**src/rtl/axis_iic_pkg.sv**
```systemverilog
// Shared definitions for the AXI-Stream I2C target.
//   iic_state_t : protocol FSM states
//   SDA_ACK     : SDA level for acknowledge (line pulled low)
//   SDA_NACK    : SDA level for not-acknowledge / released line
package axis_iic_pkg;

  typedef enum logic [2:0] {
    IDLE,
    ADDR,
    ADDR_ACK,
    WR_DATA,
    WR_ACK,
    RD_DATA,
    RD_ACK,
    IGNORE
  } iic_state_t;

  localparam logic SDA_ACK  = 1'b0;
  localparam logic SDA_NACK = 1'b1;

endpackage

```
**src/rtl/iic_line_filter.sv**
```systemverilog
// Input conditioning for one I2C line: 2-flop synchronizer followed by a
// glitch filter. The filtered level only changes after FILTER_LEN consecutive
// synchronized samples disagree with it (latency 2+FILTER_LEN cycles).
//   clk, reset : clock, asynchronous active-high reset (line idles high)
//   line_i     : raw line level
//   line_o     : synchronized, filtered line level
module iic_line_filter #(
  parameter int unsigned FILTER_LEN = 4
) (
  input  logic clk,
  input  logic reset,
  input  logic line_i,
  output logic line_o
);

  logic       sync_1;
  logic       sync_2;
  logic [3:0] cnt;

  always_ff @(posedge clk or posedge reset) begin
    if (reset) begin
      sync_1 <= 1'b1;
      sync_2 <= 1'b1;
      line_o <= 1'b1;
      cnt    <= '0;
    end else begin
      sync_1 <= line_i;
      sync_2 <= sync_1;
      if (sync_2 != line_o) begin
        if (cnt == 4'(FILTER_LEN - 1)) begin
          line_o <= sync_2;
          cnt    <= '0;
        end else begin
          cnt <= cnt + 4'd1;
        end
      end else begin
        cnt <= '0;
      end
    end
  end

endmodule

```
**src/rtl/axis_iic_target.sv**
```systemverilog
// I2C target bridging bus writes to an AXI-Stream master port and bus reads
// from an AXI-Stream slave port. No clock stretching.
//   clk, reset          : clock, asynchronous active-high reset
//   scl_i, sda_i        : raw bus line levels
//   scl_t, sda_t        : tristate controls (1 = released, 0 = drive low)
//   m_axis_*            : write bytes from the bus master, tuser = {addr, 0}
//   s_axis_*            : bytes returned on bus reads
//   err_overflow        : pulse when a write byte is NACKed for lack of space
//   err_underrun        : pulse when a read finds no s_axis data (0xFF sent)
module axis_iic_target #(
  parameter logic [6:0]  DEVICE_ADDR = 7'h50,
  parameter int unsigned FILTER_LEN  = 4
) (
  input  logic       clk,
  input  logic       reset,
  input  logic       scl_i,
  input  logic       sda_i,
  output logic       scl_t,
  output logic       sda_t,
  output logic [7:0] m_axis_tdata,
  output logic [7:0] m_axis_tuser,
  output logic       m_axis_tvalid,
  input  logic       m_axis_tready,
  output logic       m_axis_tlast,
  input  logic [7:0] s_axis_tdata,
  input  logic       s_axis_tvalid,
  output logic       s_axis_tready,
  output logic       err_overflow,
  output logic       err_underrun
);

  import axis_iic_pkg::*;

  iic_state_t state;
  logic       scl_f, sda_f, scl_d, sda_d;
  logic       scl_rise, scl_fall, start_det, stop_det;
  logic [2:0] bit_cnt;
  logic       byte_done;
  logic [7:0] shreg;
  logic [7:0] txreg;
  logic [7:0] tx_byte;
  logic       rw;
  logic       mack;
  logic [7:0] pend_data;
  logic       pend_valid;
  logic       flush;
  logic       m_free;
  logic       tx_load;
  logic       wr_done;
  logic       flush_push;

  assign scl_t = 1'b1;

  iic_line_filter #(.FILTER_LEN(FILTER_LEN)) u_scl_filter (
    .clk    (clk),
    .reset  (reset),
    .line_i (scl_i),
    .line_o (scl_f)
  );

  iic_line_filter #(.FILTER_LEN(FILTER_LEN)) u_sda_filter (
    .clk    (clk),
    .reset  (reset),
    .line_i (sda_i),
    .line_o (sda_f)
  );

  always_comb begin
    scl_rise   = scl_f & ~scl_d;
    scl_fall   = ~scl_f & scl_d;
    start_det  = scl_f & scl_d & sda_d & ~sda_f;
    stop_det   = scl_f & scl_d & ~sda_d & sda_f;
    m_free     = ~m_axis_tvalid | m_axis_tready;
    // The first bit of a read byte goes out on the SCL fall that leaves the
    // ACK slot, so the s_axis word is accepted in that same cycle.
    tx_load    = scl_fall & (((state == ADDR_ACK) & rw) |
                             ((state == RD_ACK) & (mack == SDA_ACK)));
    s_axis_tready = tx_load & s_axis_tvalid;
    tx_byte    = s_axis_tvalid ? s_axis_tdata : 8'hFF;
    wr_done    = (state == WR_DATA) & scl_fall & byte_done;
    flush_push = flush & pend_valid & m_free & ~wr_done;
  end

  always_ff @(posedge clk or posedge reset) begin
    if (reset) begin
      state         <= IDLE;
      scl_d         <= 1'b1;
      sda_d         <= 1'b1;
      bit_cnt       <= 3'd7;
      byte_done     <= 1'b0;
      shreg         <= '0;
      txreg         <= '1;
      rw            <= 1'b0;
      mack          <= SDA_NACK;
      sda_t         <= SDA_NACK;
      pend_data     <= '0;
      pend_valid    <= 1'b0;
      flush         <= 1'b0;
      m_axis_tdata  <= '0;
      m_axis_tuser  <= '0;
      m_axis_tvalid <= 1'b0;
      m_axis_tlast  <= 1'b0;
      err_overflow  <= 1'b0;
      err_underrun  <= 1'b0;
    end else begin
      scl_d        <= scl_f;
      sda_d        <= sda_f;
      err_overflow <= 1'b0;
      err_underrun <= 1'b0;

      if (m_axis_tvalid && m_axis_tready) m_axis_tvalid <= 1'b0;

      if (start_det || stop_det) begin
        state     <= start_det ? ADDR : IDLE;
        bit_cnt   <= 3'd7;
        byte_done <= 1'b0;
        sda_t     <= SDA_NACK;
        if (pend_valid) flush <= 1'b1;
      end else begin
        unique case (state)
          IDLE: ;

          ADDR: begin
            if (scl_rise) begin
              shreg <= {shreg[6:0], sda_f};
              if (bit_cnt == 3'd0) byte_done <= 1'b1;
              else bit_cnt <= bit_cnt - 3'd1;
            end else if (scl_fall && byte_done) begin
              byte_done <= 1'b0;
              bit_cnt   <= 3'd7;
              if (shreg[7:1] == DEVICE_ADDR) begin
                state <= ADDR_ACK;
                sda_t <= SDA_ACK;
                rw    <= shreg[0];
              end else begin
                state <= IGNORE;
              end
            end
          end

          ADDR_ACK: begin
            if (scl_fall) begin
              if (rw) begin
                state        <= RD_DATA;
                sda_t        <= tx_byte[7];
                txreg        <= {tx_byte[6:0], 1'b1};
                err_underrun <= ~s_axis_tvalid;
              end else begin
                state <= WR_DATA;
                sda_t <= SDA_NACK;
              end
            end
          end

          WR_DATA: begin
            if (scl_rise) begin
              shreg <= {shreg[6:0], sda_f};
              if (bit_cnt == 3'd0) byte_done <= 1'b1;
              else bit_cnt <= bit_cnt - 3'd1;
            end else if (wr_done) begin
              byte_done <= 1'b0;
              bit_cnt   <= 3'd7;
              // A new byte can only be held if the previous one moves to the
              // output register now; a stale flush marks it as the last one.
              if (!pend_valid || m_free) begin
                state      <= WR_ACK;
                sda_t      <= SDA_ACK;
                pend_data  <= shreg;
                pend_valid <= 1'b1;
                flush      <= 1'b0;
                if (pend_valid) begin
                  m_axis_tdata  <= pend_data;
                  m_axis_tuser  <= {DEVICE_ADDR, 1'b0};
                  m_axis_tlast  <= flush;
                  m_axis_tvalid <= 1'b1;
                end
              end else begin
                state        <= IGNORE;
                err_overflow <= 1'b1;
              end
            end
          end

          WR_ACK: begin
            if (scl_fall) begin
              state <= WR_DATA;
              sda_t <= SDA_NACK;
            end
          end

          RD_DATA: begin
            if (scl_rise) begin
              if (bit_cnt == 3'd0) byte_done <= 1'b1;
              else bit_cnt <= bit_cnt - 3'd1;
            end else if (scl_fall) begin
              if (byte_done) begin
                byte_done <= 1'b0;
                bit_cnt   <= 3'd7;
                state     <= RD_ACK;
                sda_t     <= SDA_NACK;
              end else begin
                sda_t <= txreg[7];
                txreg <= {txreg[6:0], 1'b1};
              end
            end
          end

          RD_ACK: begin
            if (scl_rise) begin
              mack <= sda_f;
            end else if (scl_fall) begin
              if (mack == SDA_ACK) begin
                state        <= RD_DATA;
                sda_t        <= tx_byte[7];
                txreg        <= {tx_byte[6:0], 1'b1};
                err_underrun <= ~s_axis_tvalid;
              end else begin
                state <= IGNORE;
                sda_t <= SDA_NACK;
              end
            end
          end

          IGNORE: ;

          default: state <= IDLE;
        endcase
      end

      // Held byte closing a transfer goes out as soon as the output is free.
      if (flush_push) begin
        m_axis_tdata  <= pend_data;
        m_axis_tuser  <= {DEVICE_ADDR, 1'b0};
        m_axis_tlast  <= 1'b1;
        m_axis_tvalid <= 1'b1;
        pend_valid    <= 1'b0;
        flush         <= 1'b0;
      end
    end
  end

endmodule

```
**config.mk**
```make
export PLATFORM = asap7
export DESIGN_NAME = axis_iic_target
export DESIGN_NICKNAME = d
export VERILOG_FILES = /design/src/rtl/axis_iic_pkg.sv /design/src/rtl/iic_line_filter.sv /design/src/rtl/axis_iic_target.sv
export SDC_FILE = /design/constraint.sdc
export NUM_CORES = 1
export LEC_CHECK = 0
export BUFFER_PORTS_ARGS = -buffer_cell BUFx4_ASAP7_75t_R
export CORE_MARGIN = 1
export CORE_UTILIZATION = 43
export CORNER = WC
export CTS_BUF_LIST = BUFx8_ASAP7_75t_R BUFx16f_ASAP7_75t_R
export CTS_CLUSTER_SIZE = 12
export DETAILED_ROUTE_END_ITERATION = 7
export PLACE_DENSITY_LB_ADDON = 0.08
export SETUP_SLACK_MARGIN = 15.0
export SYNTH_ARGS = -nofsm -noshare
export SYNTH_HDL_FRONTEND = slang
export SYNTH_SLANG_ARGS = --single-unit
```
**constraint.sdc**
```tcl
# times in ps, capacitances in fF
create_clock -name clk -period 510 [get_ports clk]
set_clock_uncertainty 15 [all_clocks]
set_input_delay 25.5 -clock clk [delete_from_list [all_inputs] [get_ports clk]]
set_output_delay 25.5 -clock clk [all_outputs]
set_load 1 [all_outputs]
```
==> results.json <==
{
  "hold_viol_final": 0,
  "worst_pin_slew_ps": 208.1,
  "globalRouteOverflowTotal": 0,
  "numCtsBuffers": 9,
  "viasPerCell": 6.037,
  "min_path_type": "input port to flop",
  "first_global_vias": 3050,
  "synth-async-reset-ratio_pct": 100.0,
  "min_from": "s_axis_tvalid",
  "outcome": "complete, no violations",
  "hold_end": "err_underrun$_DFF_PP0_",
  "die_area_um2": 160.7,
  "synth_top_flop_cell": "DFFASRHQNx1",
  "yosysSeqAreaShare_pct": 49.49,
  "setup_viol": 0,
  "synthCells": 343,
  "syn_avg_cell_area_um2": 0.1429,
  "cts_setup_buffers": 0,
  "antenna_cells": 0,
  "rsz0062_at_grt": "false",
  "drc": 0,
  "p_sw_share_pct": 37.18,
  "power.leakage_nw": 585.9,
  "syn2layout_area_growth_pct": 21.24,
  "timing.fmax_ghz": 2.104,
  "grt_max_degree": 40,
  "cp_max_fo": 11,
  "cts_resized": 0,
  "cp_cell_sequence": "OR3x1 > AO221x1 > AO221x1 > NAND2x1 > OA21x2",
  "vias": 3236,
  "globalplace.congestion": 0.5429,
  "finalSetupTns_ps": 0,
  "slew_violations": 0,
  "drive_gt1_share_pct": 28.38,
  "cts-root-buf": "BUFx8",
  "start_util_pct": 43.76,
  "seqPwrFrac_pct": 36.8,
  "clockPowerShare_pct": 19.4,
  "hpwl_um": 610.4,
  "p_per_area_nw_per_um2": 8611,
  "synth_cell_types": 31,
  "firstDrtPassIters": 4,
  "p_comb_share_pct": 43.8,
  "ant_nets": 0,
  "grt_pass1_wl_mm": 1.388,
  "cts_buffer_depth": 2,
  "htree_levels": 3,
  "clk_pin_slew_worst_paths_ps": 22,
  "min_path_cells": 4,
  "worstSetupPathType": "flop to flop",
  "drt-initial-drc-count": 63,
  "r2r_cells": 5,
  "cap_viol_max_count": 0,
  "fillers": 635,
  "finalCriticalPeriod_ps": 475.2,
  "vdd_ir_drop_max_mv": 2.771,
  "pre_cts_ws_ps": 38.52,
  "cp-end-kind": "flop",
  "rows": 39,
  "routedWlPerCell_um": 1.517,
  "timing.final.ws_setup_ps": 34.81,
  "yosysWarningCount": 1,
  "rr_endpoint": "state[1]$_DFFE_PP0P_",
  "cts.sinks": 64,
  "p_sw_mw": 0.1903,
  "dieHeight_um": 12.68,
  "grtUsageTotal_pct": 6.634,
  "p_int_mw": 0.3209,
  "final_nets": 468,
  "die_x_um": 12.68,
  "relSlewSlack_pct": 34.96,
  "cts_tree": "built",
  "io_buffers": 29,
  "period_share_pct": 93.17,
  "cp_slowest_stage_delay_ps": 139,
  "r2r_slack_ps": 35,
  "critPathSlowestCell": "DFFASRHQNx1",
  "core-area_um2": 112.0,
  "path_common_cell": "AO221x1",
  "synthesis.area_um2": 49.02,
  "finalWirelength_um": 813,
  "ioPinCount": 37,
  "r2r-start": "scl_d$_DFF_PP1_",
  "clkLatencyLatePin_ps": 74,
  "crit_required_ps": 540,
  "ys_ff_latch": 64,
  "worstPathArrival_ps": 505,
  "cp-start-kind": "flop"
}
worst max-delay path, delay by kind of cell, from the launching register on:
family             cells  cell delay, ps
DFF                    1             139
and+or+nand+nor        2             117
AOI/OAI and AO/OA      3             174
through the flow:
stage                     area [µm²]  instances  utilization (%)  total power [mW]  hold slack [ps]
after floorplan                52.04        412                -            0.3846           -8.357
after global placement         56.63        512            50.55            0.4117            29.11
after detailed placement       56.63        512            50.55            0.4132            29.14
after CTS                      59.43        536            53.05            0.5142            2.021
after global routing           59.43        536            53.05            0.5338            2.978
final                          59.43        536            53.05            0.5117            4.004
synthesized netlist by cell type (7+ instances only):
| library cell | instances | area share, % |
|---|---|---|
| AND2x2 | 24 | 4.3 |
| AND3x1 | 27 | 4.8 |
| AO21x1 | 19 | 3.4 |
| AOI211x1 | 7 | 2.5 |
| AOI21x1 | 20 | 4.8 |
| BUFx2 | 18 | 2.7 |
| DFFASRHQNx1 | 64 | 49 |
| INVx1 | 51 | 4.6 |
| NAND2x1 | 30 | 5.4 |
| NOR2x1 | 7 | 1.2 |
| OA21x2 | 26 | 5.4 |
| OR3x1 | 11 | 2.0 |
what timing repair did:
action,4_1_cts,5_1_grt
hold endpoints to repair,7,0
setup endpoints to repair,0,0
hold buffers,9,0
power groups by stage:
stage,clock network [mW],registers (mW),logic (mW)
floorplan,0,0.184,0.201
global placement,0,0.191,0.221
detailed placement,0,0.191,0.222
CTS,0.101,0.189,0.224
global route,0.106,0.192,0.236
finish,0.0993,0.188,0.224
per-layer routing:
metal  share of wire (%)  track usage, %  wire length (µm)  up-vias
M6                     0               0                 0        0
M7                     0               0                 0        -
M4                   6.9           1.865                56       32
M5                   3.9           2.890                32        0
M2                    40           15.04               325     1800
M1                     -               -                 -     1269
M3                    49           12.92               399      135
cell type report:
type / instances / area, µm² / share of cell area (%)
tap: 78 / 2.274 / 3.827
inverter: 53 / 2.406 / 4.048
multi-input combinational: 201 / 20.43 / 34.37
sequential: 64 / 24.26 / 40.82
clock inverter: 5 / 0.3937 / 0.6624
clock buffer: 10 / 1.750 / 2.944
tie: 71 / 3.106 / 5.226
timing repair buffer: 54 / 4.811 / 8.096
registers in the layout, indices dropped and copies added (netlist names), 3 cells and up:
name and flops:
m_axis_tdata 8, pend_data 8, shreg 8, txreg 7, u_scl_filter.cnt 4, u_sda_filter.cnt 4, bit_cnt 3, state 3
placed cells by master, fill, tap and decap left out, types with 2 or more instances in the layout:
cell / instances
NOR2x1: 7
INVx3: 3
TIELOx1: 6
INVx4: 2
BUFx8: 10
AND2x2: 24
AO221x1: 3
AND4x1: 3
AOI21x1: 20
DFFASRHQNx1: 64
XOR2x2: 4
AND5x1: 2
INVx1: 50
BUFx3: 2
TIEHIx1: 65
INVx2: 2
OR4x1: 5
BUFx2: 23
OA21x2: 26
AND3x1: 27
NAND2x1: 30
BUFx4: 29
AOI211x1: 7
XNOR2x2: 2
AO32x1: 2
AO21x1: 19
OR3x1: 11
OAI21x1: 4
worst max-delay path by stage:
stage,endpoint,startpoint
floorplan,bit_cnt[0]$_DFFE_PP1P_,reset
global placement,txreg[1]$_DFFE_PP1P_,state[1]$_DFFE_PP0P_
detailed placement,txreg[1]$_DFFE_PP1P_,state[0]$_DFFE_PP0P_
CTS,txreg[1]$_DFFE_PP1P_,state[0]$_DFFE_PP0P_
global route,state[1]$_DFFE_PP0P_,scl_d$_DFF_PP1_
finish,state[1]$_DFFE_PP0P_,scl_d$_DFF_PP1_
logic make-up (layout without fill, tap and decap cells):
family / after synthesis / count (layout) / synth area share (%)
buffers and inverters: 76 / 122 / 8.656
AO/OA/AOI/OAI: 84 / 84 / 19.21
other: 2 / 71 / 0.1785
flip-flops: 64 / 64 / 49.49
AND/OR/NAND/NOR: 110 / 110 / 20.14
XOR/XNOR: 7 / 7 / 2.320
Note: power is estimated with default switching activity, not from simulation.
